$ cat src/rtl/exception_ctrl.sv
// Exception/interrupt controller. It takes undefined-instruction exceptions and
// edge-triggered interrupts at the ID stage, runs a single-level handler and locks up on a nested exception.
module exception_ctrl #(
    parameter logic [31:0] INT_VECTOR = 32'h80000004,
    parameter logic [31:0] EXC_VECTOR = 32'h80000008
) (
    input  logic        clk,
    input  logic        rst,
    input  logic        irq,
    input  logic        exc_req,
    input  logic        eret,
    input  logic        pipe_stall,
    input  logic        id_valid,
    input  logic [31:0] id_pc,
    input  logic [31:0] pc_int,
    output logic        pc_int_write,
    output logic [31:0] pc_int_data,
    output logic        redirect,
    output logic [31:0] redirect_pc,
    output logic        flush_if,
    output logic        flush_id,
    output logic        kmode,
    output logic [1:0]  cause,
    output logic        halt,
    output logic [1:0]  state_dbg
);

    typedef enum logic [1:0] {
        IDLE    = 2'd0,
        HANDLER = 2'd1,
        RETURN  = 2'd2,
        LOCK    = 2'd3
    } state_t;

    state_t state, next_state;
    logic   irq_q, irq_pend;
    logic   id_go, take_exc, take_int, do_eret, do_lock;

    // Handshake: a take or nested-exception event fires only when ID holds a
    // real instruction (id_valid) that is leaving this cycle (~pipe_stall);
    // otherwise the request is simply retained.
    assign id_go    = id_valid & ~pipe_stall;
    assign take_exc = (state == IDLE) & id_go & exc_req;
    assign take_int = (state == IDLE) & id_go & ~exc_req & irq_pend;
    assign do_eret  = (state == HANDLER) & eret & ~pipe_stall;
    assign do_lock  = (state == HANDLER) & ~do_eret & exc_req & id_go;

    assign state_dbg = state;

    always_ff @(posedge clk) begin
        if (rst) begin
            state    <= IDLE;
            irq_q    <= 1'b0;
            irq_pend <= 1'b0;
            kmode    <= 1'b0;
            cause    <= 2'b00;
            halt     <= 1'b0;
        end else begin
            state    <= next_state;
            irq_q    <= irq;
            // A new edge in the take cycle must not be lost.
            irq_pend <= (irq & ~irq_q) | (irq_pend & ~take_int);
            kmode    <= (next_state == HANDLER) || (next_state == LOCK);
            halt     <= (next_state == LOCK);
            if (take_exc)
                cause <= 2'b10;
            else if (take_int)
                cause <= 2'b01;
            else if (do_eret)
                cause <= 2'b00;
        end
    end

    always_comb begin
        next_state = state;
        case (state)
            IDLE:    if (take_exc || take_int) next_state = HANDLER;
            HANDLER: if (do_eret) next_state = RETURN;
                     else if (do_lock) next_state = LOCK;
            RETURN:  next_state = IDLE;
            LOCK:    next_state = LOCK;
            default: next_state = IDLE;
        endcase
    end

    always_comb begin
        pc_int_write = 1'b0;
        pc_int_data  = 32'd0;
        redirect     = 1'b0;
        redirect_pc  = 32'd0;
        flush_if     = 1'b0;
        flush_id     = 1'b0;
        if (!rst) begin
            case (state)
                IDLE: begin
                    if (take_exc) begin
                        pc_int_write = 1'b1;
                        pc_int_data  = id_pc + 32'd4;
                        redirect     = 1'b1;
                        redirect_pc  = EXC_VECTOR;
                        flush_if     = 1'b1;
                        flush_id     = 1'b1;
                    end else if (take_int) begin
                        pc_int_write = 1'b1;
                        pc_int_data  = id_pc;
                        redirect     = 1'b1;
                        redirect_pc  = INT_VECTOR;
                        flush_if     = 1'b1;
                        flush_id     = 1'b1;
                    end
                end
                HANDLER: begin
                    if (do_eret) begin
                        redirect    = 1'b1;
                        redirect_pc = pc_int;
                        flush_if    = 1'b1;
                    end
                end
                LOCK:    flush_if = 1'b1;
                default: ;
            endcase
        end
    end

endmodule

$ cat config.mk
export PLATFORM = asap7
export DESIGN_NAME = exception_ctrl
export DESIGN_NICKNAME = d
export VERILOG_FILES = /design/src/rtl/exception_ctrl.sv
export SDC_FILE = /design/constraint.sdc
export NUM_CORES = 1
export LEC_CHECK = 0
export BUFFER_PORTS_ARGS = -buffer_cell BUFx4_ASAP7_75t_R
export CORE_UTILIZATION = 48
export CORNER = TC
export CTS_CLUSTER_DIAMETER = 10
export DETAILED_ROUTE_END_ITERATION = 10
export PLACE_DENSITY = 0.89
export SETUP_SLACK_MARGIN = 30.0
export SKIP_CTS_REPAIR_TIMING = 1
export SYNTH_ARGS = -nofsm -noshare
export SYNTH_HDL_FRONTEND = slang
export SYNTH_SLANG_ARGS = --single-unit
$ cat constraint.sdc
# times in ps, capacitances in fF
create_clock -name clk -period 635 [get_ports clk]
set_clock_uncertainty 20 [all_clocks]
set_input_delay 31.75 -clock clk [delete_from_list [all_inputs] [get_ports clk]]
set_output_delay 31.75 -clock clk [all_outputs]
set_load 1 [all_outputs]
Word-level counts from Yosys, hierarchy flattened
Index checks and enable logic that the tools add are counted.
{"block": "classes", "n_addsub": 1, "n_eq_ne": 5, "n_mux": 25, "bitwise": 18, "reduce_logical": 6}
{"op": "$mux W32", "n": 8}
{"op": "$pmux W32 S2", "n": 1}
{"op": "$add A32 B3 Y32 const B", "n": 1}
{"op": "$and A1 B1 Y1", "n": 12}
{"op": "$mux W2", "n": 6}
{"op": "$pmux W2 S4", "n": 1}
{"op": "$mux W1", "n": 7}
{"op": "$eq A2 B2 Y1 const B", "n": 3}
{"op": "$not A1 Y1", "n": 5}
{"op": "$eq A2 B1 Y1 const B", "n": 2}
{"op": "$pmux W1 S3", "n": 1}
{"op": "$reduce_bool A3 Y1", "n": 1}
{"op": "$logic_not A2 Y1", "n": 1}
{"op": "$logic_or A1 B1 Y1", "n": 2}
{"op": "$pmux W1 S2", "n": 1}
{"op": "$reduce_bool A2 Y1", "n": 1}
{"op": "$reduce_or A2 Y1", "n": 1}
{"op": "$or A1 B1 Y1", "n": 1}
{"block": "totals", "register_bits": 8, "input_bits": 71, "out_inout_bits": 74, "elab_cells": 62}

Depth between registers and ports, before layout
{"block": "logic_depth", "ltp_word": 12, "ltp_mapped": 6}

Worst setup path after synthesis
Ideal clock, no wire load.
{"block": "synth_path", "path_kind": "register to output", "from": "reg state[0] (netlist: state_dbg[0])", "to": "out pc_int_data[7]", "arrival_ps": 238.7, "required_time_ps": 583.2, "path_slack_ps": 344.6, "path_stages_with_launch": 6, "n_path_buf": 1, "path_cell_list": "DFFHQNx1 > AND2x2 > AND4x2 > BUFx2 > AND5x1 > OA21x2"}
{"block": "synth_via", "elab_chain_len": 8, "word_cells_on_any_way": 9}
{"item": "start, declared", "line_no": "35", "rtl": "state_t state, next_state;"}
{"item": "start signal, assigned", "line_no": "59", "rtl": "state <= next_state;"}
{"item": "$logic_not A2 Y1 *", "line_no": "43, 44, 94"}
{"item": "$and A1 B1 Y1", "line_no": "43, 44"}
{"item": "$and A1 B1 Y1 (2 in series)", "line_no": "44", "rtl": "assign take_int = (state == IDLE) & id_go & ~exc_req & irq_pend;"}
{"item": "$mux W32", "line_no": "103", "rtl": "end else if (take_int) begin"}
{"item": "$mux W32", "line_no": "96", "rtl": "if (take_exc) begin"}
{"item": "$mux W32 *", "line_no": "94", "rtl": "case (state)"}
{"item": "$mux W32 *", "line_no": "93", "rtl": "if (!rst) begin"}
{"item": "end, declared", "line_no": "17", "rtl": "output logic [31:0] pc_int_data,"}
Mark *: on every way between the ends. The rest lies on a longest branch, timed or not.

Worst setup path in the final report
{"block": "layout_path", "from": "reg state[0] (netlist: state_dbg[0])", "to": "out pc_int_data[16]"}
Same word-level chain as after synthesis.

==> impl_metrics.py <==
metrics = {
    "die": {
        "io_pins": 145,
        "row_count": 27,
        "start_util": 0.502,
        "fp.coreArea_um2": 55.1,
        "fp.dieArea_um2": 91.9,
        "die_h_um": 9.59,
        "die_width_um": 9.59,
    },
    "yosys": {
        "synth.most_common_cell": "AND2x2",
        "synth_async_sr_flop_share": 0,
        "syn_nets": 355,
        "synth_area_leaders": "AND2x2 (15%), AND3x1 (9.2%), AND4x1 (7.8%)",
        "synth_seq_cells": 7,
        "synth_cells": 284,
        "syn_avg_cell_area_um2": 0.0973,
        "yosysUniqueCellTypes": 33,
        "yosys_most_used_dff": "DFFHQNx1",
        "yosys.area.top_type": "AND2x2",
        "yosys-top-cells-count": "AND2x2 (47), INVx1 (37), AND3x1 (29)",
        "synth_area_um2": 27.6,
        "seq_area_frac_synth": 0.0738,
        "ys_warn_count": 1,
        "netlist.area_leader.share": 0.149,
    },
    "final_layout": {
        "nets": 489,
        "syn_to_final_growth_pct": 55.5,
        "drive_above_1_share": 0.571,
        "post-route-cell-area_um2": 43.0,
        "multiInputGateArea_um2": 22.6,
        "fill_cells": 306,
        "n_antenna_cell": 0,
        "ff_latch_area_um2": 2.04,
    },
    "cts": {
        "cts_tree": "done",
        "cts.sinks": 7,
        "clk_root_buffer_cell": "BUFx2",
        "clk_pin_slew_ps": 16,
        "insertion_delay_ps": 38,
        "htree_levels": 1,
        "clk_path_buf_depth": 2,
        "cts_buffers": 3,
    },
    "route": {
        "vias_per_cell": 6.96,
        "first_iter_violations": 67,
        "drc_errors": 0,
        "totalWireLength_um": 912,
        "m2_length_um": 314,
        "dr.pass1.iters": 3,
        "routed-via-count": 3278,
        "antenna_left": 0,
        "route.m3.wl_um": 394,
        "wl_m4_um": 152,
        "wl_per_cell_um": 1.94,
    },
    "critical_path": {
        "crit_type": "reg2out",
        "r2r_start": "state_dbg[0]",
        "endpoint_kind": "output pin",
        "critPathSlowestCell": "OR5x1",
        "ff2ff_path_depth": 5,
        "crit_start": "state_dbg[0]",
        "critPathTopFamily": "simple AND/OR/NAND/NOR gates",
        "path_cells": "NAND2x1, OR5x1, OA211x2, OR3x1, INVx1, BUFx4",
        "r2r_slack_ps": 343,
        "worstPathArrival_ps": 353,
        "cp-endpoint": "pc_int_data[16]",
        "cp_num_buf_inv": 2,
        "cp.depth": 6,
        "cpPeakStageDelay_ps": 89,
        "required_ps": 583,
        "startpoint_type": "register",
        "worstReg2RegEnd": "cause[0]",
        "crit_path_max_fanout": 13,
    },
    "timing": {
        "period_share": 0.637,
        "slew_viol_final": 0,
        "fin_setup_tns_ps": 0,
        "relSlewSlack": 0.482,
        "worst_pin_slew_ps": 166,
        "setup_violations": 0,
        "rsz0062_at_grt": "no",
        "finalCriticalPeriod_ps": 405,
        "max_clock_freq_mhz": 2470,
        "hold_viol": 0,
    },
    "placed_design": {
        "port_buffers": 144,
        "dpl.hpwl_um": 757,
        "gp_congestion": 0.540,
        "place_area_um2": 42.7,
    },
    "power_and_ir_drop": {
        "power_frac_seq": 0.223,
        "pwr-share-clk": 0.176,
        "combinationalPowerShare": 0.601,
        "power_density_mw_per_mm2": 1500,
        "p_leak_nw": 51.3,
        "max-vdd-ir-drop_mv": 0.524,
        "p_sw_frac": 0.346,
        "intPower_mw": 0.0422,
        "power.total_mw": 0.0646,
        "switching_power_mw": 0.0224,
    },
    "grt": {
        "grt_overflow": 0,
        "grt_pass1_vias": 2959,
        "grt_usage": 0.118,
        "grt_pass1_wl_um": 1390,
        "grt_max_degree": 30,
    },
    "status": {
        "status": "completed",
    },
    "min_path": {
        "min_path_type": "in2reg",
    },
    "job": {
        "drv_cap": 0,
    },
}
[cells by family after synthesis]
kind of cell | count (synthesis) | synth area share
and+or+nand+nor | 157 | 0.570
AOI/OAI and AO/OA | 65 | 0.243
buffers and inverters | 54 | 0.108
DFF | 7 | 0.0738
xor gates and xnor gates | 1 | 0.00580
[area by class of cell]
cell class | instances | share of cell area
Clock buffer | 4 | 0.00678
Inverter | 38 | 0.0390
Multi-Input combinational cell | 223 | 0.526
Sequential cell | 7 | 0.0475
Tap cell | 54 | 0.0366
Timing Repair Buffer | 145 | 0.344
[worst min-delay path by stage]
| stage | startpoint | to | cells past startpoint |
|---|---|---|---|
| floorplan | irq | irq_q | 1 |
| global placement | irq_q | irq_pend | 1 |
| detailed placement | irq_q | irq_pend | 1 |
| CTS | irq | irq_q | 2 |
| global route | irq | irq_q | 2 |
| finish | irq | irq_q | 2 |
[per-stage QoR]
| step | instances | hold WS [ps] | utilization | worst slack [ps] |
|---|---|---|---|---|
| 3_3_place_gp | 467 | 33.2 | 0.775 | 258 |
| 5_1_grt | 471 | 0.359 | 0.780 | 222 |
| 3_5_place_dp | 467 | 34.4 | 0.775 | 250 |
| 2_1_floorplan | 284 | 18.6 | - | 345 |
| 6_report | 471 | 1.35 | 0.780 | 230 |
| 4_1_cts | 471 | 1.52 | 0.780 | 233 |
[power groups by stage]
stage / Combinational, mW / Sequential [mW] / Clock [mW]
floorplan: 0.0173 / 0.0147 / 0
global placement: 0.0383 / 0.0148 / 0
detailed placement: 0.0386 / 0.0148 / 0
CTS: 0.0387 / 0.0144 / 0.0113
global route: 0.0403 / 0.0144 / 0.0119
finish: 0.0388 / 0.0144 / 0.0114
[cell usage in the layout, fill, tap and decap left out, types with 8 or more instances in the layout]
| master | count |
|---|---|
| OR3x1 | 9 |
| AND4x1 | 21 |
| OA21x2 | 18 |
| AND4x2 | 8 |
| AND3x1 | 29 |
| NAND2x1 | 9 |
| INVx1 | 37 |
| AND2x2 | 47 |
| BUFx4 | 144 |
| AND5x1 | 11 |
| AO21x1 | 23 |
[sequential cells by signal, summed over array words and instances (netlist names)]
register,count
irq_pend,1
cause,2
irq_q,1
halt,1
state_dbg,2
[layer usage]
layer | track usage | vias up | share of wire
M3 | 0.221 | 333 | 0.43
M5 | 0.0353 | 0 | 0.055
M2 | 0.268 | 1594 | 0.34
M1 | - | 1295 | -
M6 | 0 | 0 | 0
M7 | 0 | - | 0
M4 | 0.0497 | 56 | 0.17
Note: power is estimated with default switching activity, not from simulation.
